**src/rtl/fetch_stage.sv**
```systemverilog
// -----------------------------------------------------------------------------
// fetch_stage
//
// Instruction-fetch stage of the 5-stage pipeline. Owns the PC register,
// presents it to instruction memory (combinational read), and captures the
// returned word into the IF/ID pipeline register for decode. Reacts to hazard
// stalls/flushes, downstream branch redirects and halt requests, and keeps
// saturating fetch/bubble counters for performance debug.
//
// Handshake: there is no valid/ready pair on this block. Every input is a
// level request sampled on each rising edge of clk. id_valid qualifies the
// IF/ID contents; when it is low the other id_* outputs carry a bubble
// (id_pc = 0, id_pc_plus4 = 0, id_instruction = NOP_INSTR).
//
// Ports:
//   clk             clock, all state updates on the rising edge
//   rst             asynchronous, active-low reset
//   stall_if        hold PC and IF/ID this cycle
//   flush_id        replace IF/ID with a bubble this cycle
//   redirect_valid  taken branch resolved; load redirect_pc
//   redirect_pc     branch target (low two bits dropped, flagged if set)
//   halt_req        stop fetching (enter HALT)
//   imem_addr       current PC to instruction memory
//   imem_instr      instruction at imem_addr, same cycle
//   id_valid        IF/ID holds a real instruction
//   id_pc           PC of the IF/ID instruction
//   id_pc_plus4     id_pc + 4 (link value for BL)
//   id_instruction  instruction word to decode
//   misalign_err    sticky flag: a redirect target was not word aligned
//   fetch_count     saturating count of real instructions captured
//   bubble_count    saturating count of bubbles inserted (RUN/redirect only)
//   fsm_state       debug view of the fetch FSM state (0 BOOT, 1 RUN, 2 HALT)
// -----------------------------------------------------------------------------
module fetch_stage #(
    parameter logic [63:0] RESET_PC  = 64'h0,
    parameter logic [31:0] NOP_INSTR = 32'hD503201F,
    parameter int          CNT_W     = 32
) (
    input  logic             clk,
    input  logic             rst,
    input  logic             stall_if,
    input  logic             flush_id,
    input  logic             redirect_valid,
    input  logic [63:0]      redirect_pc,
    input  logic             halt_req,
    output logic [63:0]      imem_addr,
    input  logic [31:0]      imem_instr,
    output logic             id_valid,
    output logic [63:0]      id_pc,
    output logic [63:0]      id_pc_plus4,
    output logic [31:0]      id_instruction,
    output logic             misalign_err,
    output logic [CNT_W-1:0] fetch_count,
    output logic [CNT_W-1:0] bubble_count,
    output logic [1:0]       fsm_state
);

    // -------------------------------------------------------------------------
    // Types
    // -------------------------------------------------------------------------
    typedef enum logic [1:0] {
        ST_BOOT = 2'd0,
        ST_RUN  = 2'd1,
        ST_HALT = 2'd2
    } state_t;

    typedef enum logic [1:0] {
        PC_HOLD  = 2'd0,
        PC_INC   = 2'd1,
        PC_REDIR = 2'd2
    } pc_sel_t;

    // IF/ID register update selection
    typedef enum logic [1:0] {
        ID_HOLD    = 2'd0,
        ID_BUBBLE  = 2'd1,
        ID_CAPTURE = 2'd2
    } id_sel_t;

    // -------------------------------------------------------------------------
    // State and datapath registers
    // -------------------------------------------------------------------------
    state_t          state_q;
    state_t          state_d;
    logic [63:0]     pc_q;
    logic [63:0]     pc_plus4;
    logic [63:0]     redirect_target;
    logic            redirect_misaligned;

    // Control decoded from state + requests
    pc_sel_t         pc_sel;
    id_sel_t         id_sel;
    logic            bump_fetch;
    logic            bump_bubble;
    logic            set_misalign;

    // 64-bit modulo increment; the PC wraps past all-ones silently.
    assign pc_plus4            = pc_q + 64'd4;
    assign redirect_target     = {redirect_pc[63:2], 2'b00};
    assign redirect_misaligned = |redirect_pc[1:0];

    assign imem_addr = pc_q;
    assign fsm_state = state_q;

    // -------------------------------------------------------------------------
    // FSM: state register
    // -------------------------------------------------------------------------
    always_ff @(posedge clk or negedge rst) begin
        if (!rst) begin
            state_q <= ST_BOOT;
        end else begin
            state_q <= state_d;
        end
    end

    // -------------------------------------------------------------------------
    // FSM: next-state logic
    // -------------------------------------------------------------------------
    always_comb begin
        state_d = state_q;
        case (state_q)
            ST_BOOT: begin
                // Boot lasts exactly one cycle regardless of requests.
                state_d = ST_RUN;
            end
            ST_RUN: begin
                if (redirect_valid) begin
                    state_d = ST_RUN;
                end else if (halt_req) begin
                    state_d = ST_HALT;
                end else begin
                    state_d = ST_RUN;
                end
            end
            ST_HALT: begin
                // Only a redirect restarts fetch.
                if (redirect_valid) begin
                    state_d = ST_RUN;
                end
            end
            default: begin
                state_d = ST_BOOT;
            end
        endcase
    end

    // -------------------------------------------------------------------------
    // FSM: output (control) logic
    //
    // RUN priority: redirect > halt > stall > flush > normal fetch.
    // Stall beats flush so a frozen IF/ID is never clobbered by a bubble
    // while decode is also stalled.
    // -------------------------------------------------------------------------
    always_comb begin
        pc_sel       = PC_HOLD;
        id_sel       = ID_HOLD;
        bump_fetch   = 1'b0;
        bump_bubble  = 1'b0;
        set_misalign = 1'b0;

        case (state_q)
            ST_BOOT: begin
                // IF/ID is loaded with a bubble that is not counted.
                id_sel = ID_BUBBLE;
            end
            ST_RUN: begin
                if (redirect_valid) begin
                    pc_sel       = PC_REDIR;
                    id_sel       = ID_BUBBLE;
                    bump_bubble  = 1'b1;
                    set_misalign = redirect_misaligned;
                end else if (halt_req) begin
                    id_sel      = ID_BUBBLE;
                    bump_bubble = 1'b1;
                end else if (stall_if) begin
                    pc_sel = PC_HOLD;
                    id_sel = ID_HOLD;
                end else if (flush_id) begin
                    pc_sel      = PC_INC;
                    id_sel      = ID_BUBBLE;
                    bump_bubble = 1'b1;
                end else begin
                    pc_sel     = PC_INC;
                    id_sel     = ID_CAPTURE;
                    bump_fetch = 1'b1;
                end
            end
            ST_HALT: begin
                id_sel = ID_BUBBLE;
                if (redirect_valid) begin
                    // Leaving HALT behaves exactly like a RUN-state redirect.
                    pc_sel       = PC_REDIR;
                    bump_bubble  = 1'b1;
                    set_misalign = redirect_misaligned;
                end
            end
            default: begin
                id_sel = ID_BUBBLE;
            end
        endcase
    end

    // -------------------------------------------------------------------------
    // PC register
    // -------------------------------------------------------------------------
    always_ff @(posedge clk or negedge rst) begin
        if (!rst) begin
            pc_q <= RESET_PC;
        end else begin
            case (pc_sel)
                PC_INC:   pc_q <= pc_plus4;
                PC_REDIR: pc_q <= redirect_target;
                default:  pc_q <= pc_q;
            endcase
        end
    end

    // -------------------------------------------------------------------------
    // IF/ID pipeline register
    // -------------------------------------------------------------------------
    always_ff @(posedge clk or negedge rst) begin
        if (!rst) begin
            id_valid       <= 1'b0;
            id_pc          <= 64'd0;
            id_pc_plus4    <= 64'd0;
            id_instruction <= NOP_INSTR;
        end else begin
            case (id_sel)
                ID_BUBBLE: begin
                    id_valid       <= 1'b0;
                    id_pc          <= 64'd0;
                    id_pc_plus4    <= 64'd0;
                    id_instruction <= NOP_INSTR;
                end
                ID_CAPTURE: begin
                    id_valid       <= 1'b1;
                    id_pc          <= pc_q;
                    id_pc_plus4    <= pc_plus4;
                    id_instruction <= imem_instr;
                end
                default: begin
                    id_valid       <= id_valid;
                    id_pc          <= id_pc;
                    id_pc_plus4    <= id_pc_plus4;
                    id_instruction <= id_instruction;
                end
            endcase
        end
    end

    // -------------------------------------------------------------------------
    // Sticky misalignment flag; cleared only by reset.
    // -------------------------------------------------------------------------
    always_ff @(posedge clk or negedge rst) begin
        if (!rst) begin
            misalign_err <= 1'b0;
        end else if (set_misalign) begin
            misalign_err <= 1'b1;
        end
    end

    // -------------------------------------------------------------------------
    // Saturating performance counters: stop at all-ones, never wrap.
    // -------------------------------------------------------------------------
    always_ff @(posedge clk or negedge rst) begin
        if (!rst) begin
            fetch_count <= '0;
        end else if (bump_fetch && (fetch_count != {CNT_W{1'b1}})) begin
            fetch_count <= fetch_count + CNT_W'(1);
        end
    end

    always_ff @(posedge clk or negedge rst) begin
        if (!rst) begin
            bubble_count <= '0;
        end else if (bump_bubble && (bubble_count != {CNT_W{1'b1}})) begin
            bubble_count <= bubble_count + CNT_W'(1);
        end
    end

endmodule

```
**config.mk**
```make
export PLATFORM = asap7
export DESIGN_NAME = fetch_stage
export DESIGN_NICKNAME = d
export VERILOG_FILES = /design/src/rtl/fetch_stage.sv
export SDC_FILE = /design/constraint.sdc
export NUM_CORES = 1
export LEC_CHECK = 0
export BUFFER_PORTS_ARGS = -buffer_cell BUFx2_ASAP7_75t_R
export CAP_MARGIN = 30
export CORE_MARGIN = 1
export CORE_UTILIZATION = 60
export CORNER = WC
export DETAILED_ROUTE_END_ITERATION = 10
export PLACE_DENSITY_LB_ADDON = 0.2
export SLEW_MARGIN = 20
export SYNTH_ARGS = -nofsm -noshare
export SYNTH_HDL_FRONTEND = slang
export SYNTH_SLANG_ARGS = --single-unit
```
**constraint.sdc**
```tcl
# times in ps, capacitances in fF
create_clock -name clk -period 1460 [get_ports clk]
set_input_delay 292 -clock clk [delete_from_list [all_inputs] [get_ports clk]]
set_output_delay 292 -clock clk [all_outputs]
set_load 1 [all_outputs]
```
After elaboration in Yosys (flattened, before gate mapping)
Index checks and enable logic that the tools add are counted.
- register bits after elaboration: 292
- input port bits: 102
- word-level logic and storage cells: 60
- add/sub/neg operators: 3
- equal/unequal tests: 9
- muxes and demuxes: 32
- reduce and logical (&&, ||, !) cells: 7
- operator list (kind ; count):
    $pmux W64 S2 ; 3
    $add A32 B1 Y32 const B ; 2
    $add A64 B3 Y64 const B ; 1
    $ne A32 B32 Y1 const B ; 2
    $pmux W32 S2 ; 1
    $mux W2 ; 10
    $mux W1 ; 14
    $eq A2 B1 Y1 const B ; 3
    $eq A2 B2 Y1 const B ; 3
    $pmux W2 S3 ; 1
    $pmux W1 S2 ; 2
    $pmux W2 S2 ; 1
    $reduce_bool A2 Y1 ; 2
    $reduce_or A2 Y1 ; 2
    $logic_and A1 B1 Y1 ; 2
    $logic_not A2 Y1 ; 1
    $ne A2 B2 Y1 const B ; 1

Logic depth before layout (Yosys ltp)
Gate-level depths: netlist of run 1.
- depth after elaboration: 7
- depth in mapped cells: 9

Worst setup path before layout of run 1
OpenSTA, ideal clock, no wires.
- kind: in2reg
- from: input port redirect_valid
- to: register fetch_count[30]
- library setup time: 34.2 ps
- arrival: 688.8 ps
- required time: 1425.8 ps
- path slack: 737.0 ps
- stages: 8
- cell sequence: OR2x2 > OR5x1 > BUFx2 > OR2x2 > BUFx2 > OR3x1 > OR4x1 > XNOR2x2
- cells in the longest elaborated chain, start to end: 3
- RTL lines (element ; RTL line ; source):
    start: declaration ; 43 ; input logic redirect_valid,
    $mux W1 ; 167 ; if (redirect_valid) begin
    $mux W1 ; 161 ; case (state_q)
    $logic_and A1 B1 Y1 ; 268 ; end else if (bump_fetch && (fetch_count != {CNT_W{1'b1}})) begin
    end signal: assignment ; 269 ; fetch_count <= fetch_count + CNT_W'(1);
    end: declaration ; 53 ; output logic [CNT_W-1:0] fetch_count,
Every way passes these cells.
A chain may end at the register's enable or synchronous reset.

Worst setup path after layout of run 1
- from: input port redirect_valid
- to: register id_pc_plus4[30]
- cells in the longest elaborated chain, start to end: 4
- RTL lines (element ; RTL line ; source):
    $mux W2 (*) ; 167 ;
    $mux W2 (*) ; 161 ;
    $eq A2 B2 Y1 or $eq A2 B1 Y1 (tied branches) ; 228 ; case (id_sel)
    $pmux W64 S2 or $reduce_bool A2 Y1 (tied branches) ; -- ;
    end signal: assignment ; 238 ; id_pc_plus4 <= pc_plus4;
    end signal: assignment ; 244 ; id_pc_plus4 <= id_pc_plus4;
    end: declaration ; 50 ; output logic [63:0] id_pc_plus4,
Mark *: on every way between the ends. The rest lies on a longest branch, timed or not.

==> flow_summary_export.csv, run 1 <==
group,metric,value,unit
sta,hold_viol,0,
power_and_ir_drop,ir_worst_vdd,630,uV
sta,post-route-min-period,757,ps
setup_path,required,1562,ps
synthesis,synth_cell_types,36,
sta,fmax,1320,MHz
setup_path,startpoint_type,"primary input",
cts,numCtsBuffers,36,
routing,drc_errors,0,
cts,postCtsSetupBuffers,0,
power_and_ir_drop,internal_power,292,uW
die,io_pins,394,
synthesis,synthTopCellsByCount,"INVx1, DFFASRHQNx1, BUFx2",
synthesis,ys_warn_count,1,
die,core,350,um2
finish,final_net_count,2102,
sta,finalMaxSlewViolations,0,
placed_design,post_dp_cell_area,243,um2
sta,worstMarginPinSlew,224,ps
global_routing,grt_pass1_wl,7620,um
die,start_util,0.608,
global_routing,track_usage,0.136,
synthesis,synth-seq-area-share,0.510,
die,die_y,20.8,um
synthesis,synth_area,213,um2
global_routing,grt_pass1_vias,14601,
placed_design,place_inst,2092,
sta,timing.setup.tns,0,ps
finish,area_growth,19.3,%
routing,drt-pass1-iter-count,4,
power_and_ir_drop,leakage,2.55,uW
placed_design,dp_hpwl,3650,um
placed_design,gp_congestion,0.583,
finish,num_antenna_cells,0,
sta,fin_crit_sh,0.519,
synthesis,avgSynthCellArea,0.143,um2
routing,vias,16193,
setup_path,end_kind,"flop",
cts,cts_hold_buf,0,
sta,max_slew_margin,0.300,
finish,stdcell_count,2159,
synthesis,synth_ff_type,"DFFASRHQNx1",
finish,drive_gt1_frac,0.306,
run,max-cap-violations,0,
hold_path,hold_class,"flop to flop",
power_and_ir_drop,p_switching,147,uW
cts,clock_path_buffers,3,
setup_path,arrival,859,ps
die,dieWidth,20.8,um
synthesis,synthArstFlopShare,1.00,
status,run_status,"completed",
power_and_ir_drop,switching_share,0.333,
setup_path,worst_path_max_delay_cell,"BUFx2",
synthesis,synth_top_area_share,0.510,
placed_design,port-buffer-count,387,
setup_path,crit_path_frequent_cell,"BUFx2",
setup_path,path_class,"primary input to flop",
routing,wl,5020,um
synthesis,ys_ff_latch,286,
finish,register_area,108,um2
power_and_ir_drop,pwr_density_cell,1740,mW/mm2
cts,cts_resized,0,
finish,finalInstanceArea,254,um2
routing,detail-route-antenna-nets,0,
die,num_rows,69,
power_and_ir_drop,seqPwrFrac,0.394,
routing,first_iter_violations,458,
synthesis,synthCells,1489,
finish,nFillCells,1806,
sta,rsz0062_at_grt,"no",
finish,multi_input_area,74.6,um2
global_routing,grt-ovfl-total,0,
routing,wl_per_cell,2.33,um
sta,fin_skew,11.1,ps
sta,setup_viol_count_final,0,
routing,via_per_inst,7.50,
power_and_ir_drop,p_total,442,uW
synthesis,ys_top_cells_by_area,"DFFASRHQNx1, AO32x1, BUFx2, INVx1, XNOR2x2",
setup_path,ff2ff_setup_slack,719,ps
power_and_ir_drop,clockPowerShare,0.339,
cts,cts_sinks,286,
setup_path,cp_max_fo,42,
cts,root_buffer,"BUFx4",
die,die_area,434,um2
setup_path,slowest_delay,145,ps
power_and_ir_drop,power_frac_comb,0.268,
cts,clock_latency,139,ps
cts,h-tree-depth,2,
cts,tritoncts,"done",
setup_path,crit_chain,"BUFx2 > NOR2x1 > AND3x1 > BUFx2 > AND2x2 > OA211x2 > AO21x1",
global_routing,grt_max_degree,132,
synthesis,yosys.area.top_type,"DFFASRHQNx1",
cts,cts.clk_slew.worst_paths,21,ps
synthesis,yosysMostFrequentCell,"INVx1",
layout make-up:
class / count / share of cell area
Clock inverter: 4 / 0.00121
Tie cell: 292 / 0.0503
Tap cell: 138 / 0.0159
Sequential cell: 286 / 0.427
Clock buffer: 55 / 0.0335
Multi-Input combinational cell: 674 / 0.294
Timing Repair Buffer: 404 / 0.125
Inverter: 306 / 0.0529
final timing paths:
check,cells after the start,to,from
worst min-delay path,1,id_pc_plus4[13]$_DFFE_PN0P_,id_pc_plus4[13]$_DFFE_PN0P_
worst max register to register,7,id_pc_plus4[30]$_DFFE_PN0P_,fsm_state[0]$_DFFE_PN0P_
worst max-delay path,7,id_pc_plus4[30]$_DFFE_PN0P_,redirect_valid
min in group asynchronous,1,fetch_count[29]$_DFFE_PN0P_,rst
max in group asynchronous,5,id_pc_plus4[23]$_DFFE_PN0P_,rst
worst min register to register,1,id_pc_plus4[13]$_DFFE_PN0P_,id_pc_plus4[13]$_DFFE_PN0P_
worst max-delay path, delay by kind of cell:
family,cells,cell delay [ps]
simple gates,3,292
buf+inv,2,179
compound gates,2,87
power by group through the flow:
stage               logic, uW  registers [uW]  clock network (uW)
CTS                       116             173                 150
global placement          115             176                   0
detailed placement        116             176                   0
floorplan                81.6             172                   0
global route              124             175                 157
finish                    118             174                 150
through the flow:
stage               setup slack, ps  hold WS (ps)   util
floorplan                       737          79.5      -
global route                    693          87.4  0.725
global placement                579          83.4  0.693
CTS                             712          85.1  0.718
finish                          703          84.9  0.725
detailed placement              570          85.4  0.693
placed cells by master (no fill, tap or decap), drive strengths merged, types with 23 or more instances in the layout:
master	netlist	routed
OR3	64	64
OR4	54	54
XNOR2	56	56
AO32	161	161
AO21	81	81
AND2	24	24
OR2	41	41
AO22	26	26
BUF	221	459
DFFASRHQN	286	286
OAI21	23	23
TIEHI	1	286
NOR2	25	25
INV	306	310
flip-flops by register name, indices dropped and copies added (netlist names):
register / flops
bubble_count: 32
fetch_count: 32
fsm_state: 2
id_instruction: 32
id_pc: 62
id_pc_plus4: 62
id_valid: 1
imem_addr: 62
misalign_err: 1
cells by family (layout without fill, tap and decap cells):
logic type,Yosys count,in the layout,synth area share
other,2,292,0.000411
DFF,286,286,0.510
and+or+nand+nor,269,269,0.122
AOI/OAI and AO/OA,348,348,0.186
xor gates and xnor gates,57,57,0.0432
buffers and inverters,527,769,0.139
per-layer routing:
| layer | track usage | vias up | routed length [um] | share of wire |
|---|---|---|---|---|
| M1 | - | 5686 | - | - |
| M2 | 0.300 | 8693 | 1510 | 0.30 |
| M3 | 0.271 | 1538 | 2430 | 0.48 |
| M4 | 0.0616 | 273 | 840 | 0.17 |
| M5 | 0.0388 | 3 | 237 | 0.047 |
| M6 | 0 | 0 | 1 | 0.00020 |
| M7 | 0 | - | 0 | 0 |
(Power assumes the default switching activity.)
==> inputs of run 2 (changes only) <==
Settings changed: ABC_AREA set to 1, CORE_UTILIZATION 60 to 51.
Clock period 1460 ps to 680 ps, I/O delays scaled along.
==> run 2 against run 1 <==
Compared with the run above: count of clock-buffer cells in the layout decreased by 28; worst hold slack worse by 59 ps; core utilization fell by 11 points; global-route usage shrank 1.1 points; area after synthesis rose by 14%; non-clock buffer count rose by 9; critical path depth rose by 1; via count rose by 8.6%; total power grew to 2.5 times the previous value; flip-flop and latch count unchanged; largest power group unchanged; sequential share of layout area decreased by 4.9 points; largest cell class unchanged; wire length rose by 19%.
==> flow_summary_export.csv, run 2 <==
group,metric,value,unit
cts,postCtsSetupBuffers,0,
routing,detail-route-antenna-nets,0,
routing,wl_m2,2070,um
power_and_ir_drop,power_frac_comb,0.352,
setup_path,required,772,ps
power_and_ir_drop,internal_power,675,uW
sta,fmax,1800,MHz
die,core,469,um2
die,die_y,23.8,um
routing,first_iter_violations,359,
power_and_ir_drop,seqPwrFrac,0.365,
sta,timing.setup.tns,0,ps
global_routing,grt_pass1_wl,9030,um
routing,highest_layer,"M5",
run,max-cap-violations,0,
sta,fin_crit_sh,0.818,
hold_path,hold_class,"primary input to async pin",
finish,finalInstanceArea,286,um2
setup_path,arrival,649,ps
cts,h-tree-depth,1,
routing,wl_per_cell,2.40,um
synthesis,ys_warn_count,1,
die,dieWidth,23.8,um
synthesis,synth_top_area_share,0.448,
sta,hold_viol,0,
routing,drt-pass1-iter-count,4,
sta,worstMarginPinSlew,241,ps
sta,worst_hold_slack,26.0,ps
sta,post-route-min-period,556,ps
cts,cts_hold_buf,0,
sta,fin_skew,14.0,ps
global_routing,track_usage,0.124,
placed_design,place_inst,2452,
cts,cts.clk_slew.worst_paths,24,ps
synthesis,synth_ff_type,"DFFASRHQNx1",
finish,final_net_count,2419,
cts,root_buffer,"BUFx8",
sta,rsz0062_at_grt,"no",
routing,drc_errors,0,
setup_path,r2r-start,"fetch_count[9]$_DFFE_PN0P_",
synthesis,synthCells,1758,
finish,num_antenna_cells,0,
sta,setup_viol_count_final,0,
synthesis,ys_top_cells_by_area,"DFFASRHQNx1, NOR2x1, NAND2x1, INVx1, OAI21x1",
setup_path,cp_max_fo,9,
finish,fin_util,0.611,
cts,cts_sinks,286,
synthesis,synthTopCellsByCount,"INVx1, DFFASRHQNx1, NOR2x1",
power_and_ir_drop,pwr_density_cell,3860,mW/mm2
setup_path,path_class,"flop to flop",
die,die_area,565,um2
setup_path,rr_endpoint,"fetch_count[17]$_DFFE_PN0P_",
cts,tritoncts,"done",
setup_path,startpoint_type,"flop",
power_and_ir_drop,ir_worst_vdd,2910,uV
placed_design,post_dp_cell_area,278,um2
power_and_ir_drop,leakage,2.87,uW
sta,max_slew_margin,0.248,
routing,wl_m3,2870,um
cts,cts_resized,0,
placed_design,gp_congestion,0.602,
die,io_pins,394,
power_and_ir_drop,clockPowerShare,0.283,
synthesis,yosys.area.top_type,"DFFASRHQNx1",
finish,final_cell_mix,"BUFx2, INVx1, DFFASRHQNx1, TIEHIx1, NOR2x1",
synthesis,avgSynthCellArea,0.138,um2
synthesis,yosysMostFrequentCell,"INVx1",
cts,numCtsBuffers,18,
finish,layout.cells.most_common,"BUFx2",
die,start_util,0.516,
setup_path,ff2ff_setup_slack,124,ps
setup_path,end_kind,"flop",
synthesis,synthArstFlopShare,1.00,
routing,vias,17587,
setup_path,reg2reg_depth,8,
synthesis,synth-seq-area-share,0.448,
global_routing,grt_max_degree,107,
synthesis,synth_cell_types,32,
die,num_rows,80,
cts,clock_path_buffers,3,
power_and_ir_drop,p_switching,429,uW
status,run_status,"completed",
global_routing,grt_pass1_vias,16150,
cts,clock_latency,128,ps
routing,wl,5970,um
routing,wl_m4,800,um
placed_design,dp_hpwl,4600,um
global_routing,grt-ovfl-total,0,
routing,via_per_inst,7.07,
finish,drive_gt1_frac,0.260,
sta,finalMaxSlewViolations,0,
synthesis,synth_area,242,um2
placed_design,port-buffer-count,387,
finish,stdcell_count,2489,
synthesis,ys_ff_latch,286,
power_and_ir_drop,switching_share,0.388,
finish,area_growth,18.4,%
-- run 2: through the flow --
step	total power, uW	setup slack [ps]
after floorplan	686	202
after global placement	794	131
after detailed placement	797	121
after CTS	1110	121
after global routing	1150	96.9
final	1110	124
-- run 2: layer usage --
metal | GRT usage | up-vias
M7 | 0 | -
M6 | 0 | 0
M5 | 0.0257 | 0
M4 | 0.0495 | 245
M3 | 0.249 | 1302
M2 | 0.289 | 9726
M1 | - | 6314
-- run 2: power groups by stage --
stage          logic (uW)  clock network, uW  registers [uW]
2_1_floorplan         287                  0             400
3_3_place_gp          385                  0             409
3_5_place_dp          387                  0             410
4_1_cts               389                317             404
5_1_grt               411                328             408
6_report              389                314             404
-- run 2: logic make-up (layout without fill, tap and decap cells) --
family | Yosys count | count (layout) | share of synthesized area
simple gates | 532 | 532 | 0.205
buf+inv | 497 | 778 | 0.111
compound gates | 360 | 360 | 0.181
flops | 286 | 286 | 0.448
xor+xnor | 81 | 81 | 0.0537
other cells | 2 | 292 | 0.000362
-- run 2: area by class of cell --
| cell class | count | area [um2] |
|---|---|---|
| timing repair buffer | 413 | 31.7 |
| sequential | 286 | 108 |
| tie | 292 | 12.8 |
| multi-input combinational | 973 | 107 |
| clock inverter | 5 | 0.423 |
| tap | 160 | 4.67 |
| inverter | 333 | 14.8 |
| clock buffer | 27 | 7.10 |
| fill | 2575 | 182 |
-- run 2: critical path: stages, from the launching register on --
cell	delay (ps)
DFFASRHQNx1	110
NOR2x1	41
NAND2x1	32
NOR2x1	39
NAND2x2	28
OAI21x1	79
BUFx2	87
NOR2x1	46
XOR2x2	57
-- run 2: worst max path at each step --
stage                                from                     endpoint  slack (ps)  cells after the start
2_1_floorplan              redirect_valid    imem_addr[33]$_DFFE_PN0P_         202                      7
3_3_place_gp               redirect_valid  fetch_count[17]$_DFFE_PN0P_         131                      8
3_5_place_dp               redirect_valid  fetch_count[17]$_DFFE_PN0P_         121                      8
4_1_cts        fetch_count[9]$_DFFE_PN0P_  fetch_count[17]$_DFFE_PN0P_         121                      8
5_1_grt        fetch_count[9]$_DFFE_PN0P_  fetch_count[17]$_DFFE_PN0P_          97                      8
6_report       fetch_count[9]$_DFFE_PN0P_  fetch_count[17]$_DFFE_PN0P_         124                      8
==> inputs of run 3 (changes only) <==
Settings changed: ABC_AREA 1 to 0, CORE_UTILIZATION 51 to 50.
Clock period 680 ps to 505 ps, I/O delays scaled along.
==> run 3 against run 2 <==
Compared with the run above: the run now ends with negative setup slack unresolved; core utilization rose by 4.1 points; wire length fell by 2.6%; clock skew rose by 0.12 ps; die area fell by 9.5%; combinational power rose by 10%; maximum frequency rose by 2.0%; largest cell class unchanged; clock power rose by 57%; highest routed layer is now M6; largest power group is now clock; worst hold slack got worse by 13 ps; cell count fell by 1.8%; total power rose by 26%.
==> flow_summary_export.csv, run 3 (synthesis results as in run 1) <==
group,metric,value,unit
die,die_y,22.6,um
global_routing,use_m4,0.0647,
sta,setup_viol_count_final,50,
cts,h-tree-depth,2,
placed_design,gp_congestion,0.592,
run,max-cap-violations,0,
cts,tritoncts,"done",
routing,wl_per_cell,2.38,um
global_routing,busiest_layer,"M2",
cts,numCtsBuffers,38,
setup_path,cp_max_fo,7,
sta,fin_ws,-40.4,ps
routing,wl,5820,um
finish,nFillCells,2158,
global_routing,grtUsagem2,0.287,
die,dieWidth,22.6,um
placed_design,post_dp_cell_area,256,um2
setup_path,path_class,"flop to flop",
global_routing,grt_max_degree,111,
setup_path,crit_start,"imem_addr[13]$_DFFE_PN0P_",
setup_path,arrival,658,ps
power_and_ir_drop,leakage,2.90,uW
routing,drt-pass1-iter-count,4,
cts,cts.clk_slew.worst_paths,22,ps
routing,detail-route-antenna-nets,0,
die,start_util,0.504,
routing,drc_errors,0,
die,die_area,512,um2
hold_path,hold_class,"primary input to flop",
finish,layout.cells.most_common,"BUFx2",
placed_design,place_inst,2269,
sta,fin_skew,14.1,ps
cts,clock_latency,150,ps
sta,fin_crit_sh,1.08,
finish,area_growth,29.4,%
status,violations,"negative setup slack",
sta,worstMarginPinSlew,279,ps
global_routing,grt_pass1_wl,8630,um
status,run_status,"finished, violations left",
finish,num_antenna_cells,0,
global_routing,grt_use_m3,0.269,
cts,clock_path_buffers,3,
global_routing,grt_pass1_vias,16013,
placed_design,dp_hpwl,4240,um
setup_path,r2r-start,"imem_addr[13]$_DFFE_PN0P_",
setup_path,required,617,ps
hold_path,hold_start,"redirect_pc[22]",
cts,root_buffer,"BUFx4",
routing,first_iter_violations,508,
sta,max_slew_margin,0.129,
die,num_rows,76,
finish,finalInstanceArea,275,um2
routing,vias,17739,
die,io_pins,394,
finish,stdcell_count,2444,
die,core,422,um2
placed_design,port-buffer-count,387,
setup_path,end_kind,"flop",
finish,final_net_count,2364,
global_routing,grt-ovfl-total,0,
sta,post-route-min-period,545,ps
sta,finalMaxSlewViolations,0,
finish,drive_gt1_frac,0.394,
cts,cts_sinks,286,
setup_path,startpoint_type,"flop",
power_and_ir_drop,ir_worst_vdd,2010,uV
sta,fmax,1830,MHz
global_routing,track_usage,0.132,
sta,hold_viol,0,
sta,timing.setup.tns,-720,ps
sta,rsz0062_at_grt,"yes",
routing,via_per_inst,7.26,
power_and_ir_drop,pwr_density_cell,5060,mW/mm2
sta,worst_hold_slack,12.9,ps
finish,final_cell_mix,"BUFx2, INVx1, DFFASRHQNx1, TIEHIx1, AO32x1",
==> run 3: cell count changes in the layout (fill, tap and decap cells not counted), sizes merged, moves of 71 or more <==
cell / change
OAI21: -93
BUF: +290
NOR2: -197
XOR2: -80
NAND2: -193
AO32: +71
==> run 3: critical path, stage by stage (launching register included) <==
cell and delay (ps):
DFFASRHQNx1 93, OR4x1 71, OR5x1 86, OR4x2 99, OR4x1 87, OAI21x1 29, AO222x2 41
==> run 3: layer usage <==
layer  vias up  routed length [um]
M4         269                 928
M5           5                 205
M1        6212                   -
M2        9644                1850
M3        1609                2830
M6           0                   1
M7           -                   0
==> run 3: power by group <==
group	total [uW]	switching [uW]	internal [uW]
sequential	472	35.2	436
combinational	429	228	199
clock	493	195	298
==> run 3: stage by stage <==
| stage | setup slack (ps) | power [uW] | util |
|---|---|---|---|
| after floorplan | -73.1 | 728 | - |
| after global placement | -34.6 | 886 | 0.606 |
| after detailed placement | -41.4 | 890 | 0.606 |
| after CTS | -30.8 | 1390 | 0.642 |
| after global routing | -44.9 | 1440 | 0.652 |
| final | -40.4 | 1390 | 0.652 |
==> run 3: what timing repair did <==
| action | in CTS | in global routing |
|---|---|---|
| resized for setup | 10 | 23 |
| hold endpoints to repair | 97 | 37 |
| setup buffers | 10 | 8 |
| pin swaps | 31 | 27 |
| hold buffers | 50 | 37 |
| endpoints found under the setup margin | 52 | 85 |
==> run 3: worst paths after layout <==
check	end	slack [ps]	cells after the start
setup / recovery	imem_addr[55]$_DFFE_PN0P_	-40	6
hold / removal	imem_addr[22]$_DFFE_PN0P_	13	3
setup reg to reg	imem_addr[55]$_DFFE_PN0P_	-40	6
hold reg to reg	id_pc_plus4[51]$_DFFE_PN0P_	84	1
max in group asynchronous	bubble_count[8]$_DFFE_PN0P_	278	4
min in group asynchronous	id_pc[50]$_DFFE_PN0P_	21	3
==> run 3: layout make-up <==
| class | instances | area (um2) | area share |
|---|---|---|---|
| clock inverter | 4 | 0.306 | 0.00111 |
| timing repair buffer | 664 | 50.0 | 0.182 |
| tap | 152 | 4.43 | 0.0161 |
| clock buffer | 66 | 10.2 | 0.0370 |
| tie | 292 | 12.8 | 0.0464 |
| sequential | 286 | 108 | 0.394 |
| multi-input combinational | 674 | 75.7 | 0.275 |
| inverter | 306 | 13.5 | 0.0489 |
